This design was run with modified .lib files in place of the original ASAP7 PDK's. Gate delays, capacitances and power were changed (see the excerpt below), so these are not the results of the original ASAP7. The PDK's .lef, .gds and wire RC files are unchanged.

--- src/rtl/accel_pkg.sv ---
// accel_pkg: shared FSM encodings and constants for the AES Wishbone initiator
package accel_pkg;
   typedef enum logic [1:0] {
      IDLE = 2'd0,
      BUS  = 2'd1,
      RESP = 2'd2
   } wb_state_t;
   localparam int AES_WB_ADDR_W = 28;
   localparam logic [31:0] WB_ERR_DATA = 32'h0;
endpackage

--- src/rtl/wb_timeout_counter.sv ---
// wb_timeout_counter: 16-bit bus-wait counter that flags the last allowed cycle and never wraps
module wb_timeout_counter #(
   parameter int TIMEOUT_CYCLES = 255
) (
   input  logic clk,
   input  logic rst,
   input  logic clr,
   input  logic en,
   output logic expired
);
   localparam logic [15:0] LAST = 16'(TIMEOUT_CYCLES - 1);
   logic [15:0] count;
   assign expired = count == LAST;
   // Count waiting cycles, saturating at the expiry value until the next clear
   always_ff @(posedge clk)
      if (rst || clr) count <= '0;
      else if (en && !expired) count <= count + 16'd1;
endmodule

--- src/rtl/aes_wb_initiator.sv ---
// aes_wb_initiator: valid/ready command port to Wishbone classic single-cycle initiator.
// Define AES_WB_INIT_TIMEOUT_EN to abort cycles not ACKed within TIMEOUT_CYCLES.
module aes_wb_initiator
   import accel_pkg::*;
#(
   parameter int ADDR_W         = AES_WB_ADDR_W,
   parameter int TIMEOUT_CYCLES = 255
) (
   input  logic              wb_clk_i,
   input  logic              wb_rst_i,
   input  logic              cmd_valid,
   output logic              cmd_ready,
   input  logic              cmd_we,
   input  logic [3:0]        cmd_sel,
   input  logic [ADDR_W-1:0] cmd_addr,
   input  logic [31:0]       cmd_data,
   output logic              rsp_valid,
   input  logic              rsp_ready,
   output logic [31:0]       rsp_data,
   output logic              rsp_err,
   output logic              wbm_cyc_o,
   output logic              wbm_stb_o,
   output logic              wbm_we_o,
   output logic [3:0]        wbm_sel_o,
   output logic [ADDR_W-1:0] wbm_adr_o,
   output logic [31:0]       wbm_dat_o,
   input  logic              wbm_ack_i,
   input  logic [31:0]       wbm_dat_i
);
   wb_state_t state, state_nx;
   logic accept, expired, done;
   assign accept = cmd_valid & cmd_ready;
   assign done = wbm_ack_i | expired;
`ifdef AES_WB_INIT_TIMEOUT_EN
   wb_timeout_counter #(.TIMEOUT_CYCLES(TIMEOUT_CYCLES)) u_timeout (
      .clk(wb_clk_i),
      .rst(wb_rst_i),
      .clr(accept),
      .en(state == BUS),
      .expired(expired)
   );
`else
   localparam int unused_timeout = TIMEOUT_CYCLES;
   assign expired = 1'b0;
`endif
   // State register; reset abandons any bus cycle or pending response
   always_ff @(posedge wb_clk_i)
      if (wb_rst_i) state <= IDLE;
      else state <= state_nx;
   // Next state: accept -> bus cycle -> hold response until consumed
   always_comb
      state_nx = state == IDLE ? (accept ? BUS : IDLE)
               : state == BUS  ? (done ? RESP : BUS)
               : state == RESP ? (rsp_ready ? IDLE : RESP)
               : IDLE;
   // Handshake and bus strobes decode directly from the state
   always_comb begin
      cmd_ready = state == IDLE && !wb_rst_i;
      wbm_cyc_o = state == BUS;
      wbm_stb_o = state == BUS;
      rsp_valid = state == RESP;
   end
   // Capture the command on accept and the response when the bus cycle ends; ACK beats timeout
   always_ff @(posedge wb_clk_i)
      if (wb_rst_i) begin
         wbm_we_o  <= 1'b0;
         wbm_sel_o <= '0;
         wbm_adr_o <= '0;
         wbm_dat_o <= '0;
         rsp_data  <= '0;
         rsp_err   <= 1'b0;
      end else if (accept) begin
         wbm_we_o  <= cmd_we;
         wbm_sel_o <= cmd_sel;
         wbm_adr_o <= cmd_addr;
         wbm_dat_o <= cmd_data;
      end else if (state == BUS && done) begin
         rsp_data <= wbm_ack_i && !wbm_we_o ? wbm_dat_i : WB_ERR_DATA;
         rsp_err  <= !wbm_ack_i;
      end
endmodule

--- config.mk ---
export PLATFORM = asap7
export DESIGN_NAME = aes_wb_initiator
export DESIGN_NICKNAME = d
export VERILOG_FILES = /design/src/rtl/accel_pkg.sv /design/src/rtl/wb_timeout_counter.sv /design/src/rtl/aes_wb_initiator.sv
export SDC_FILE = /design/constraint.sdc
export NUM_CORES = 1
export LEC_CHECK = 0
export ABC_CLOCK_PERIOD_IN_PS = 680
export BUFFER_PORTS_ARGS = -buffer_cell BUFx2_ASAP7_75t_R
export CORE_UTILIZATION = 35
export CORNER = TC
export DETAILED_ROUTE_END_ITERATION = 8
export PLACE_DENSITY_LB_ADDON = 0.25
export RECOVER_POWER = 50
export SETUP_SLACK_MARGIN = 50.0
export SYNTH_ARGS = -nofsm -noshare
export SYNTH_HDL_FRONTEND = slang
export SYNTH_HIERARCHICAL = 1
export SYNTH_MINIMUM_KEEP_SIZE = 0
export SYNTH_SLANG_ARGS = --single-unit
export TC_NLDM_LIB_FILES = /design/modified/asap7sc7p5t_AO_RVT_TT_nldm_211120.lib /design/modified/asap7sc7p5t_INVBUF_RVT_TT_nldm_220122.lib /design/modified/asap7sc7p5t_OA_RVT_TT_nldm_211120.lib /design/modified/asap7sc7p5t_SIMPLE_RVT_TT_nldm_211120.lib /design/modified/asap7sc7p5t_SEQ_RVT_TT_nldm_220123.lib
--- constraint.sdc ---
# times in ps, capacitances in fF
create_clock -name wb_clk_i -period 680 [get_ports wb_clk_i]
set_clock_uncertainty 15 [all_clocks]
set_input_delay 136 -clock wb_clk_i [delete_from_list [all_inputs] [get_ports wb_clk_i]]
set_output_delay 136 -clock wb_clk_i [all_outputs]
set_load 0.5 [all_outputs]
--- asap7_excerpts/config.mk ---
# Excerpt of asap7/config.mk
# A value set with ?= is a default, which the design's own settings replace.
export DONT_USE_CELLS          = *x1p*_ASAP7* *xp*_ASAP7*
export DONT_USE_CELLS          += SDF* ICG*
export IO_PLACER_H             ?= M4
export IO_PLACER_V             ?= M5
export PLACE_DENSITY ?= 0.60
export MIN_ROUTING_LAYER       ?= M2
export MIN_CLK_ROUTING_LAYER   ?= M4
export MAX_ROUTING_LAYER       ?= M7
--- asap7_excerpts/tech.lef ---
# Excerpt of asap7/lef/asap7_tech_1x_201209.lef
LAYER M2
  TYPE ROUTING ;
  DIRECTION HORIZONTAL ;
  WIDTH 0.018 ;
  PITCH 0.045 0.036 ;
END M2
LAYER M3
  TYPE ROUTING ;
  DIRECTION VERTICAL ;
  PITCH 0.036 ;
  WIDTH 0.018 ;
END M3
LAYER M4
  TYPE ROUTING ;
  DIRECTION HORIZONTAL ;
  PITCH 0.048 ;
  WIDTH 0.024 ;
END M4
LAYER M5
  TYPE ROUTING ;
  DIRECTION VERTICAL ;
  PITCH 0.048 ;
  WIDTH 0.024 ;
END M5
LAYER M6
  TYPE ROUTING ;
  DIRECTION HORIZONTAL ;
  PITCH 0.064 ;
  WIDTH 0.032 ;
END M6
LAYER M7
  TYPE ROUTING ;
  DIRECTION VERTICAL ;
  PITCH 0.064 ;
  WIDTH 0.032 ;
  TYPE ROUTING ;
  DIRECTION VERTICAL ;
END M7
# Excerpt of asap7/lef/asap7sc7p5t_28_R_1x_220121a.lef
SITE asap7sc7p5t
  CLASS CORE ;
  SIZE 0.054 BY 0.270 ;
END asap7sc7p5t
--- asap7_excerpts/setRC.tcl ---
# Excerpt of asap7/setRC.tcl
# Resistance in kohm and capacitance in fF, per um of wire. Final timing uses extracted values instead.
set_layer_rc -layer M2 -resistance 4.62311E-02 -capacitance 1.84542E-01
set_layer_rc -layer M3 -resistance 3.63251E-02 -capacitance 1.53955E-01
set_layer_rc -layer M4 -resistance 2.03083E-02 -capacitance 1.89434E-01
set_layer_rc -layer M5 -resistance 1.93005E-02 -capacitance 1.71593E-01
set_layer_rc -layer M6 -resistance 1.18619E-02 -capacitance 1.76146E-01
set_layer_rc -layer M7 -resistance 1.25311E-02 -capacitance 1.47030E-01
set_wire_rc -signal -resistance 3.23151E-02 -capacitance 1.73323E-01
set_wire_rc -clock -resistance 5.13971E-02 -capacitance 1.44549E-01
--- asap7_excerpts/modified/cells.lib ---
/* modified .lib (not the original values) */
/* Excerpt of the modified library that the flow read. Cells: for some kinds of gate, the type with
   the most instances after synthesis of the first run. Some cells of the worst setup path after
   layout of the first run are included. Delay tables are given for some arcs of that path, cut to
   the rows and columns near its slews and loads. Further tables are examples, with their first few
   index points only. Units and nominal conditions, the same in each file, are given once. Other
   cells, attributes and tables are omitted. */
/* /design/modified/asap7sc7p5t_AO_RVT_TT_nldm_211120.lib (modified) */
library (asap7sc7p5t_AO_RVT_TT_nldm_211120) {
  delay_model : table_lookup;
  capacitive_load_unit (1,ff);
  leakage_power_unit : "1pW";
  time_unit : "1ps";
  voltage_unit : "1V";
  nom_voltage : 0.7;
  lu_table_template (delay_template_7x7_x1) {
    variable_1 : input_net_transition;
    variable_2 : total_output_net_capacitance;
  }
  power_lut_template (power_template_7x7_x1) {
    variable_1 : input_transition_time;
    variable_2 : total_output_net_capacitance;
  }
  cell (AO21x1_ASAP7_75t_R) {
    area : 0.08748;
    leakage_power () {
      value : 107.986;
    }
    pin (Y) {
      direction : output;
      function : "(A1 * A2) + (B)";
      timing () {
        related_pin : "A1";
        timing_sense : positive_unate;
        timing_type : combinational;
        cell_rise (delay_template_7x7_x1) {
          index_1 ("5, 10");
          index_2 ("0.72, 1.44");
          values ( \
            "16.6602, 19.9302", \
            "17.7672, 21.0356" \
          );
        }
      }
      internal_power () {
        related_pin : "B";
        when : "(!A1 * !A2)";
        rise_power (power_template_7x7_x1) {
          index_1 ("5, 10, 20");
          index_2 ("0.72, 1.44");
          values ( \
            "0.143522, 0.149279", \
            "0.137615, 0.143047", \
            "0.131827, 0.136405" \
          );
        }
      }
    }
    pin (A1) {
      direction : input;
      capacitance : 0.417019;
      rise_capacitance : 0.417019;
      fall_capacitance : 0.410609;
    }
    pin (A2) {
      direction : input;
      capacitance : 0.427515;
      rise_capacitance : 0.427515;
      fall_capacitance : 0.427207;
    }
    pin (B) {
      direction : input;
      capacitance : 0.428053;
      rise_capacitance : 0.423382;
      fall_capacitance : 0.428053;
    }
  }
}
/* /design/modified/asap7sc7p5t_INVBUF_RVT_TT_nldm_220122.lib (modified) */
library (asap7sc7p5t_INVBUF_RVT_TT_nldm_211120) {
  lu_table_template (delay_template_7x7_x1) {
    variable_1 : input_net_transition;
    variable_2 : total_output_net_capacitance;
  }
  power_lut_template (power_template_7x7_x1) {
    variable_1 : input_transition_time;
    variable_2 : total_output_net_capacitance;
  }
  cell (BUFx2_ASAP7_75t_R) {
    area : 0.0729;
    leakage_power () {
      value : 115.962;
    }
    pin (Y) {
      direction : output;
      function : "A";
      timing () {
        related_pin : "A";
        timing_sense : positive_unate;
        timing_type : combinational;
        cell_fall (delay_template_7x7_x1) {
          index_1 ("20, 40");
          index_2 ("1.44, 2.88");
          values ( \
            "22.8809, 25.7463", \
            "29.0604, 32.0847" \
          );
        }
      }
      internal_power () {
        related_pin : "A";
        rise_power (power_template_7x7_x1) {
          index_1 ("5, 10, 20");
          index_2 ("1.44, 2.88, 5.76");
          values ( \
            "0.184221, 0.19303, 0.200986", \
            "0.180357, 0.188435, 0.197444", \
            "0.172315, 0.177472, 0.183256" \
          );
        }
      }
    }
    pin (A) {
      direction : input;
      capacitance : 0.587707;
      rise_capacitance : 0.587707;
      fall_capacitance : 0.587653;
    }
  }
  cell (INVx1_ASAP7_75t_R) {
    area : 0.04374;
    leakage_power () {
      value : 39.9039;
    }
    pin (Y) {
      direction : output;
      function : "!A";
      timing () {
        related_pin : "A";
        timing_sense : negative_unate;
        timing_type : combinational;
        cell_fall (delay_template_7x7_x1) {
          index_1 ("20, 40, 80");
          index_2 ("11.52, 23.04");
          values ( \
            "45.471, 81.8639", \
            "52.5819, 88.915", \
            "66.6755, 103.055" \
          );
        }
      }
    }
    pin (A) {
      direction : input;
      capacitance : 0.607529;
      rise_capacitance : 0.607529;
      fall_capacitance : 0.607254;
    }
  }
}
/* /design/modified/asap7sc7p5t_OA_RVT_TT_nldm_211120.lib (modified) */
library (asap7sc7p5t_OA_RVT_TT_nldm_211120) {
  lu_table_template (delay_template_7x7_x1) {
    variable_1 : input_net_transition;
    variable_2 : total_output_net_capacitance;
  }
  cell (OA31x2_ASAP7_75t_R) {
    area : 0.2187;
    leakage_power () {
      value : 160.542;
    }
    pin (Y) {
      direction : output;
      function : "(A1 * B1) + (A2 * B1) + (A3 * B1)";
      timing () {
        related_pin : "A1";
        timing_sense : positive_unate;
        timing_type : combinational;
        cell_rise (delay_template_7x7_x1) {
          index_1 ("5, 10");
          index_2 ("1.44, 2.88");
          values ( \
            "37.1373, 42.5166", \
            "39.0519, 44.421" \
          );
        }
      }
    }
    pin (A1) {
      direction : input;
      capacitance : 0.943479;
      rise_capacitance : 0.926152;
      fall_capacitance : 0.943479;
    }
    pin (A2) {
      direction : input;
      capacitance : 0.948359;
      rise_capacitance : 0.932768;
      fall_capacitance : 0.948359;
    }
    pin (A3) {
      direction : input;
      capacitance : 1.13809;
      rise_capacitance : 1.13809;
      fall_capacitance : 1.13652;
    }
    pin (B1) {
      direction : input;
      capacitance : 0.536926;
      rise_capacitance : 0.536926;
      fall_capacitance : 0.528632;
    }
  }
}
/* /design/modified/asap7sc7p5t_SIMPLE_RVT_TT_nldm_211120.lib (modified) */
library (asap7sc7p5t_SIMPLE_RVT_TT_nldm_211120) {
  lu_table_template (delay_template_7x7_x1) {
    variable_1 : input_net_transition;
    variable_2 : total_output_net_capacitance;
  }
  cell (AND2x2_ASAP7_75t_R) {
    area : 0.08748;
    leakage_power () {
      value : 166.262;
    }
    pin (Y) {
      direction : output;
      function : "(A * B)";
      timing () {
        related_pin : "A";
        timing_sense : positive_unate;
        timing_type : combinational;
        cell_fall (delay_template_7x7_x1) {
          index_1 ("160, 320");
          index_2 ("1.44, 2.88");
          values ( \
            "89.6392, 95.727", \
            "120.568, 127.535" \
          );
        }
      }
    }
    pin (A) {
      direction : input;
      capacitance : 0.478493;
      rise_capacitance : 0.478493;
      fall_capacitance : 0.465402;
    }
    pin (B) {
      direction : input;
      capacitance : 0.521059;
      rise_capacitance : 0.520765;
      fall_capacitance : 0.521059;
    }
  }
  cell (NOR2x1_ASAP7_75t_R) {
    area : 0.08748;
    leakage_power () {
      value : 85.3453;
    }
    pin (Y) {
      direction : output;
      function : "(!A * !B)";
      timing () {
        related_pin : "A";
        timing_sense : negative_unate;
        timing_type : combinational;
        cell_rise (delay_template_7x7_x1) {
          index_1 ("5, 10");
          index_2 ("0.72, 1.44");
          values ( \
            "13.8642, 18.0554", \
            "16.1104, 20.3346" \
          );
        }
      }
    }
    pin (A) {
      direction : input;
      capacitance : 1.01137;
      rise_capacitance : 0.97338;
      fall_capacitance : 1.01137;
    }
    pin (B) {
      direction : input;
      capacitance : 1.02735;
      rise_capacitance : 1.02735;
      fall_capacitance : 1.02486;
    }
  }
  cell (OR3x1_ASAP7_75t_R) {
    area : 0.08748;
    leakage_power () {
      value : 94.835;
    }
    pin (Y) {
      direction : output;
      function : "(A) + (B) + (C)";
      timing () {
        related_pin : "A";
        timing_sense : positive_unate;
        timing_type : combinational;
        cell_rise (delay_template_7x7_x1) {
          index_1 ("5, 10, 20");
          index_2 ("0.72, 1.44");
          values ( \
            "14.6352, 18.0015", \
            "16.4784, 19.8384", \
            "19.6409, 23.009" \
          );
        }
      }
    }
    pin (A) {
      direction : input;
      capacitance : 0.621084;
      rise_capacitance : 0.621084;
      fall_capacitance : 0.618883;
    }
    pin (B) {
      direction : input;
      capacitance : 0.580715;
      rise_capacitance : 0.56883;
      fall_capacitance : 0.580715;
    }
    pin (C) {
      direction : input;
      capacitance : 0.581015;
      rise_capacitance : 0.568022;
      fall_capacitance : 0.581015;
    }
  }
}
/* /design/modified/asap7sc7p5t_SEQ_RVT_TT_nldm_220123.lib (modified) */
library (asap7sc7p5t_SEQ_RVT_TT_nldm_220123) {
  lu_table_template (delay_template_7x7) {
    variable_1 : input_net_transition;
    variable_2 : total_output_net_capacitance;
  }
  power_lut_template (passive_power_template_7x1) {
    variable_1 : input_transition_time;
  }
  cell (DFFHQNx1_ASAP7_75t_R) {
    area : 0.2916;
    leakage_power () {
      value : 183.79;
    }
    pin (QN) {
      direction : output;
      function : "IQN";
      timing () {
        related_pin : "CLK";
        timing_sense : non_unate;
        timing_type : rising_edge;
        cell_rise (delay_template_7x7) {
          index_1 ("20, 40");
          index_2 ("1.44, 2.88, 5.76");
          values ( \
            "51.0745, 58.2179, 70.1941", \
            "55.9372, 63.0858, 75.0581" \
          );
        }
      }
    }
    pin (CLK) {
      direction : input;
      capacitance : 0.450999;
      rise_capacitance : 0.450744;
      fall_capacitance : 0.450999;
      internal_power () {
        when : "(!D * !QN)";
        fall_power (passive_power_template_7x1) {
          index_1 ("5, 10, 20");
          values ( \
            "0.608267, 0.604629, 0.598376" \
          );
        }
      }
    }
    pin (D) {
      direction : input;
      capacitance : 0.530881;
      rise_capacitance : 0.530881;
      fall_capacitance : 0.527921;
    }
    ff (IQN,IQNN) {
      clocked_on : "CLK";
      next_state : "!D";
    }
  }
}
Results with the modified .lib:
### Use of the excerpt's cells after synthesis of the first run

Instances and area
* INVx1: number 101, area 4.418 sq um
* DFFHQNx1: number 100, area 29.160 sq um
* AO21x1: number 95, area 8.311 sq um
* BUFx2: number 89, area 6.488 sq um
* AND2x2: number 33, area 2.887 sq um
* NOR2x1: number 30, area 2.624 sq um
* OA31x2: number 2, area 0.437 sq um
* OR3x1: number 2, area 0.175 sq um
* types not in the excerpt (11): number 163, area 21.360 sq um
* all cells: number 615, area 75.860 sq um

### Worst setup path after layout of the first run, arc by arc

With extracted wires. A load is pins plus wire; the timer also models wire resistance, so a delay can differ from the table's value at that load.

* kind: reg-to-output
* launch clock arrival: 63.5 ps

Arcs
* DFFHQNx1: timing arc CLK -> QN, edge in and out rise -> rise, wire delay to the input 0.0 ps, input transition 26.5 ps, fanout 6, output load 5.19 fF, arc delay 69.1 ps
* INVx1: timing arc A -> Y, edge in and out rise -> fall, wire delay to the input 0.6 ps, input transition 52.6 ps, fanout 34, output load 22.88 fF, arc delay 91.4 ps
* AND2x2: timing arc A -> Y, edge in and out fall -> fall, wire delay to the input 1.5 ps, input transition 165.4 ps, fanout 3, output load 2.34 fF, arc delay 94.4 ps
* BUFx2: timing arc A -> Y, edge in and out fall -> fall, wire delay to the input 0.3 ps, input transition 28.9 ps, fanout 1, output load 0.67 fF, arc delay 24.1 ps

* arrival: 345.0 ps
* data required time: 529.0 ps
* path slack: 184.0 ps

Results with the modified .lib:
==> results of run 1 <==
## layout by cell type, fill, tap and decap left out, drive strengths merged
master  instances
BUF           222
INV           104
DFFHQN        100
AO21           95
AOI211         65
AND2           34
AND5           32
NOR2           30
OR3             2
OA31            2
OA21            2
AND3            2
AOI21           1
AO32            1
## per-layer routing
metal / vias up / GRT usage (%)
M7: - / 0
M5: 0 / 3.095
M2: 2717 / 16.37
M3: 350 / 13.00
M6: 0 / 0
M1: 2079 / -
M4: 117 / 3.057
## power by group through the flow
stage / logic, mW / clock network, mW / registers (mW)
6_report: 0.0675 / 0.112 / 0.208
5_1_grt: 0.0715 / 0.119 / 0.208
4_1_cts: 0.0682 / 0.114 / 0.208
3_5_place_dp: 0.0679 / 0 / 0.216
3_3_place_gp: 0.0679 / 0 / 0.215
2_1_floorplan: 0.0593 / 0 / 0.214
## cell type report
class                   instances  area, um^2  area share, %
clock buffers                  13       1.808          2.142
clock inverters                 2      0.1458         0.1728
inverters                     102       4.476          5.304
multi-input cells             266       30.31          35.92
flip-flops and latches        100       29.16          34.55
well taps                     108       3.149          3.732
repair buffers                209       15.34          18.18
## cells by family (layout without fill, tap and decap cells)
logic type	count (synthesis)	after routing	synth area share [%]
compound gates	166	166	27.10
buf+inv	249	326	21.60
flops	100	100	38.44
simple gates	100	100	12.86
## worst max-delay path, delay by kind of cell (launching register included)
kind | cells | cell delay, ps
simple gates | 1 | 94
flops | 1 | 69
buf+inv | 2 | 115
## through the flow
| step | instances | instance area (um^2) |
|---|---|---|
| after floorplan | 615 | 75.86 |
| final | 800 | 84.39 |
| after detailed placement | 785 | 82.44 |
| after global routing | 800 | 84.39 |
| after global placement | 785 | 82.44 |
| after CTS | 800 | 84.39 |
## sequential cells by signal, indices dropped and copies added, names as in the netlist
| register | flops |
|---|---|
| wbm_dat_o | 32 |
| state | 2 |
| wbm_adr_o | 28 |
| rsp_err | 1 |
| wbm_we_o | 1 |
| rsp_data | 32 |
| wbm_sel_o | 4 |
## final timing paths
| path | from | end | cells past startpoint |
|---|---|---|---|
| hold / removal | wbm_adr_o[21] | wbm_adr_o[21] | 2 |
| setup / recovery | state[0] | wbm_cyc_o | 3 |
| setup reg to reg | state[0] | wbm_dat_o[6] | 5 |
| hold reg to reg | wbm_adr_o[21] | wbm_adr_o[21] | 2 |
==> summary.txt, run 1 <==
outcome - finished clean
Flop pwr share - 53.6%
row count - 54
Critical Path RT - 529 ps
# setup viols final - 0
Crit Path Max Fanout - 34
aggregate global-route resource usage - 7.200%
CTS Hold Bufs - 0
HP Class - flop to flop
# IOs - 204
Final #Nets - 790
Max VDD drop - 0.0009581 V
post-synthesis cell type count - 19
Slew Limit Fails - 0
area grow syn2layout - 11.24%
Initial Util - 35.42%
Worst path max stage delay - 94 ps
largest net degree at the start of global routing - 67
Slew @ Worst Pin - 213.4 ps
clock transition at the registers of the reported paths - 27 ps
Synthesis Warnings - 32
die width - 16.72 um
Fill cells - 1063
Hold WS - 48.42 ps
clock latency on the worst-skew pair - 64 ps
Remaining DRCs - 0
fmax - 2.016 GHz
Place WS - 205.0 ps
R2R Setup Slk - 266 ps
vias per cell - 6.579
fin crit share - 72.94%
clock sinks - 100
routed length on M3 - 723 um
Slew HR - 33.32%
Resized cells post-CTS - 0
most common cell in the netlist - INVx1
RSZ-0062 raised after global routing - no
WS Path Type - flop to primary output
CTS max path bufs - 2
CP Capture Type - primary output
DRT Pass-1 Iters - 4
async set-reset flop share out of synthesis - 0%
length of routed wiring on M2 - 699 um
Avg WL per Cell - 2.100 um
number of diodes - 0
Final min period - 496.0 ps
slowest stage cell, crit path - AND2x2
Finished Core Util - 39.41%
Iteration-0 DRC Markers - 77
share of cells above drive strength 1 - 38.15%
Synth area leader - DFFHQNx1
Vias - 5263
startpoint types - flop
core area - 214.2 um^2
Lkg Pwr - 61.55 nW
vias in the first global route - 5253
aggregate global routing overflow - 0
Final Hold Vio Count - 0
maxcap violations - 0
first-pass GRT wire length - 2614 um
Clock power frac - 29.0%
height of the die - 16.72 um
top post-synthesis cells by area - DFFHQNx1, AOI211x1, AO21x1
top sig layer - M5
Routed M4 length - 159 um
PD cells - 4592 nW/um^2
final RePlAce weighted congestion - 0.5262
Cell Area, Synth - 75.86 um^2
CTS tree - done
Final ANT Viol Nets - 0
# port buffers - 203
worst path arrival time - 345 ps
Post-synth top cells - INVx1, DFFHQNx1, AO21x1
Sw Ratio - 24.87%
CTS HTree Levels - 3
sequential-to-total area share from yosys stat - 38.44%
Top FF cell, synth - DFFHQNx1
final worst slack - 184.0 ps
Seq cells post-synth - 100
Syn Area/Cell - 0.1233 um^2
area share of the largest cell type after synthesis - 38.44%
Root Driver - BUFx4
DP HPWL - 1151 um
CTS Buf Count - 9
Die ar. - 279.6 um^2
syn_nets - 717
Post-CTS Setup Inserts - 0
switching power - 0.09636 mW
final wirelength - 1680 um
Tot Pwr - 0.3875 mW
Mapped Cells - 615
setup TNS - 0 ps
internal power - 0.2911 mW
Cell Chain, Critical Path - INVx1 > AND2x2 > BUFx2
Combinational Power Share - 17.4%
Power figures use the tool's default switching activity.
==> inputs of run 2 (changes only) <==
Settings changed: ABC_CLOCK_PERIOD_IN_PS 680 to 440.
Clock period 680 ps to 440 ps, I/O delays scaled along.
Results with the modified .lib:
==> run 2 against run 1 <==
Against the previous run: power rose by 64%; non-clock buffer count rose by 3; global-route usage fell by 0.15 points; sequential power rose by 54%.
==> summary.txt, run 2 (synthesis results as in run 1) <==
outcome - finished clean
Root Driver - BUFx4
worst path arrival time - 279 ps
area grow syn2layout - 12.38%
Final #Nets - 793
commonest non-fill, non-tap cell in the layout - BUFx2
CTS max path bufs - 2
Fill cells - 1040
Combinational Power Share - 16.4%
final wirelength - 1643 um
Hold Path Depth - 2
clock sinks - 100
Avg WL per Cell - 2.044 um
DRT Pass-1 Iters - 4
Sw Ratio - 23.94%
# IOs - 204
CTS tree - done
WS Path Type - flop to primary output
Remaining DRCs - 0
# setup viols final - 0
R2R Setup Slk - 100 ps
Max VDD drop - 0.002262 V
internal power - 0.4839 mW
Lkg Pwr - 62.82 nW
setup TNS - 0 ps
depth of the most critical reg-to-reg path - 4
aggregate global-route resource usage - 7.055%
final RePlAce weighted congestion - 0.5314
die width - 16.72 um
HP Start - cmd_addr[16]
aggregate global routing overflow - 0
Iteration-0 DRC Markers - 129
DP HPWL - 1145 um
Vias - 5232
Die ar. - 279.6 um^2
number of diodes - 0
PD cells - 7463 nW/um^2
CTS HTree Levels - 3
first-pass GRT wire length - 2571 um
Critical Path RT - 337 ps
Hold Crit Endpoint - wbm_adr_o[16]
CP Capture Type - primary output
RSZ-0062 raised after global routing - no
top flop regs - rsp_data (32), wbm_dat_o (32), wbm_adr_o (28)
fin crit share - 86.90%
area occupied by multi-input gates - 30.25 um^2
maxcap violations - 0
clock transition at the registers of the reported paths - 30 ps
worst r2r src - state[0]
Final ANT Viol Nets - 0
vias per cell - 6.507
Final min period - 382.4 ps
Worst R2R End - wbm_adr_o[22]
Final Hold Vio Count - 0
Area after DPL - 82.58 um^2
Finished Core Util - 39.81%
fmax - 2.615 GHz
Initial Util - 35.42%
switching power - 0.1523 mW
startpoint types - flop
Slew HR - 34.38%
row count - 54
largest net degree at the start of global routing - 97
HP Class - primary input to flop
most frequent cells in the layout - BUFx2, INVx1, DFFHQNx1
Slew @ Worst Pin - 210.0 ps
Slew Limit Fails - 0
Crit Path Max Fanout - 9
height of the die - 16.72 um
# port buffers - 203
CTS Buf Count - 9
share of cells above drive strength 1 - 38.65%
final instance area - 85.25 um^2
Flop pwr share - 50.4%
vias in the first global route - 5182
core area - 214.2 um^2
clock latency on the worst-skew pair - 65 ps
Clock power frac - 33.2%
FF+latch area - 29.17 um^2
## run 2: worst max-delay path by stage
stage | from | to | cells after the start
floorplan | wb_rst_i | rsp_data[6] | 6
global placement | wb_rst_i | wbm_adr_o[22] | 5
detailed placement | wb_rst_i | wbm_adr_o[12] | 5
CTS | state[1] | rsp_valid | 4
global route | state[0] | cmd_ready | 3
finish | state[0] | cmd_ready | 3
## run 2: area by class of cell
class                      count  share of cell area [%]
clock buffer                  15                   2.873
clock inverter                 1                  0.1368
inverter                     102                   5.251
multi-input combinational    266                   35.49
sequential                   100                   34.22
tap                          108                   3.694
timing repair buffer         212                   18.33
## run 2: power groups by stage
stage	sequential, mW	clock (mW)	combinational (mW)
finish	0.321	0.211	0.105
global route	0.322	0.222	0.111
CTS	0.321	0.214	0.106
detailed placement	0.333	0	0.105
global placement	0.333	0	0.105
floorplan	0.330	0	0.0917
## run 2: worst max-delay path: stages, from the launching register on
cell and delay, ps:
DFFHQNx1 66, AND2x2 72, AND2x2 56, BUFx2 22
## run 2: layer usage
metal / part of all wire, % / global-route usage [%] / up-vias / routed length [um]
M7: 0 / 0 / - / 0
M6: 0 / 0 / 0 / 0
M5: 6.1 / 3.240 / 0 / 100
M4: 10 / 2.932 / 121 / 170
M3: 44 / 12.53 / 358 / 725
M2: 39 / 16.16 / 2667 / 647
M1: - / - / 2086 / -
## run 2: repair_timing
action	CTS	global route
cloned	0	0
endpoints found under the setup margin	2	1
setup buffers	0	2
hold buffers	0	0
gates resized for setup	1	0
## run 2: metrics by stage
stage / setup WS, ps / hold slack [ps] / power [mW] / instances
after floorplan: 158.6 / 48.31 / 0.4221 / 615
after global placement: 70.99 / 48.70 / 0.4377 / 786
after detailed placement: 67.99 / 49.00 / 0.4386 / 786
after CTS: 56.24 / 22.36 / 0.6410 / 802
after global routing: 43.95 / 19.37 / 0.6548 / 804
final: 57.62 / 25.22 / 0.6362 / 804
==> inputs of run 3 (changes only) <==
Settings changed: ABC_CLOCK_PERIOD_IN_PS 440 to 445, PLACE_DENSITY from default to 0.57, PLACE_DENSITY_LB_ADDON 0.25 to default.
Clock period 440 ps to 445 ps, I/O delays scaled along.
Results with the modified .lib:
==> run 3 against run 2 <==
Against the previous run: register-to-register slack about the same; first-iteration DRC count is 9.3% lower; critical path depth did not move.
==> summary.txt, run 3 (synthesis results as in run 1) <==
outcome - finished clean
worst r2r src - state[1]
worst path arrival time - 292 ps
HP Class - primary input to flop
Vias - 5193
area grow syn2layout - 11.36%
vias in the first global route - 5267
DRT Pass-1 Iters - 3
CTS HTree Levels - 3
area occupied by multi-input gates - 30.31 um^2
Slew Limit Fails - 0
CTS Hold Bufs - 0
PD cells - 6886 nW/um^2
clock transition at the registers of the reported paths - 29 ps
Max VDD drop - 0.001754 V
buffer and inverter count on the worst path - 2
startpoint types - flop
Final ANT Viol Nets - 0
final worst slack - 49.40 ps
Root Driver - BUFx4
clock latency on the worst-skew pair - 63 ps
first-pass GRT wire length - 2634 um
Worst path max stage delay - 86 ps
Crit Path Max Fanout - 22
Final min period - 395.6 ps
number of diodes - 0
largest net degree at the start of global routing - 97
CP top delay family - flip-flops
Remaining DRCs - 0
slowest stage cell, crit path - DFFHQNx1
Finished Core Util - 39.45%
Iteration-0 DRC Markers - 117
maxcap violations - 0
Initial Util - 35.42%
Post-CTS Setup Inserts - 0
most numerous cell on the critical path - BUFx2
Fill cells - 1080
Final #Nets - 792
clock sinks - 100
Avg WL per Cell - 2.072 um
final wirelength - 1664 um
FF+latch area - 29.16 um^2
Final Hold Vio Count - 0
CTS tree - done
DP HPWL - 1165 um
die width - 16.72 um
Cell Chain, Critical Path - BUFx2 > AND2x2 > BUFx2
# IOs - 204
Place WS - 69.89 ps
most frequent cells in the layout - BUFx2, INVx1, DFFHQNx1
commonest non-fill, non-tap cell in the layout - BUFx2
Critical Path RT - 341 ps
fin crit share - 88.90%
vias per cell - 6.467
Lkg Pwr - 61.59 nW
CTS Buf Count - 9
Die ar. - 279.6 um^2
core area - 214.2 um^2
# port buffers - 203
row count - 54
final RePlAce weighted congestion - 0.5397
Slew HR - 28.63%
Resized cells post-CTS - 0
CTS max path bufs - 2
WS Path Type - flop to primary output
setup TNS - 0 ps
RSZ-0062 raised after global routing - no
worst setup path start - state[1]
aggregate global-route resource usage - 7.242%
HP Start - cmd_addr[11]
CP Capture Type - primary output
fmax - 2.528 GHz
aggregate global routing overflow - 0
top flop regs - rsp_data (32), wbm_dat_o (32), wbm_adr_o (28)
# setup viols final - 0
Slew @ Worst Pin - 228.4 ps
share of cells above drive strength 1 - 38.42%
height of the die - 16.72 um
==> run 3: per-stage QoR <==
step	instances	total power, mW	hold slack, ps	area (um^2)
after CTS	803	0.5871	24.22	84.49
after global placement	787	0.4334	48.81	82.67
after floorplan	615	0.4173	48.31	75.86
final	803	0.5817	27.59	84.48
after global routing	803	0.6003	22.17	84.48
after detailed placement	787	0.4338	48.69	82.67
==> run 3: final timing paths <==
kind,slack (ps),endpoint,cells after the start
min,28,wbm_adr_o[11],2
max reg2reg,100,wbm_adr_o[4],4
max,49,wbm_cyc_o,3
min reg2reg,48,wbm_sel_o[0],2
==> run 3: final cells by class <==
cell class                 count  share of cell area [%]
multi-input combinational    266                   35.88
clock buffer                  14                   1.950
clock inverter                 2                  0.2071
inverter                     102                   5.299
timing repair buffer         211                   18.42
sequential                   100                   34.52
tap                          108                   3.728
==> run 3: layer usage <==
layer	wire [um]	share of wire [%]	track usage [%]
M2	649	39	15.59
M3	747	45	13.64
M4	177	11	3.658
M5	89	5.3	2.734
M6	0	0	0
M7	0	0	0
==> run 3: power by group <==
part           switching, mW  leakage (nW)  internal [mW]  total, mW
logic                 0.0472          41.8         0.0558      0.103
clock network         0.0879          1.91         0.0733      0.161
registers             0.0122          17.8          0.305      0.317
total                  0.147          61.6          0.434      0.582
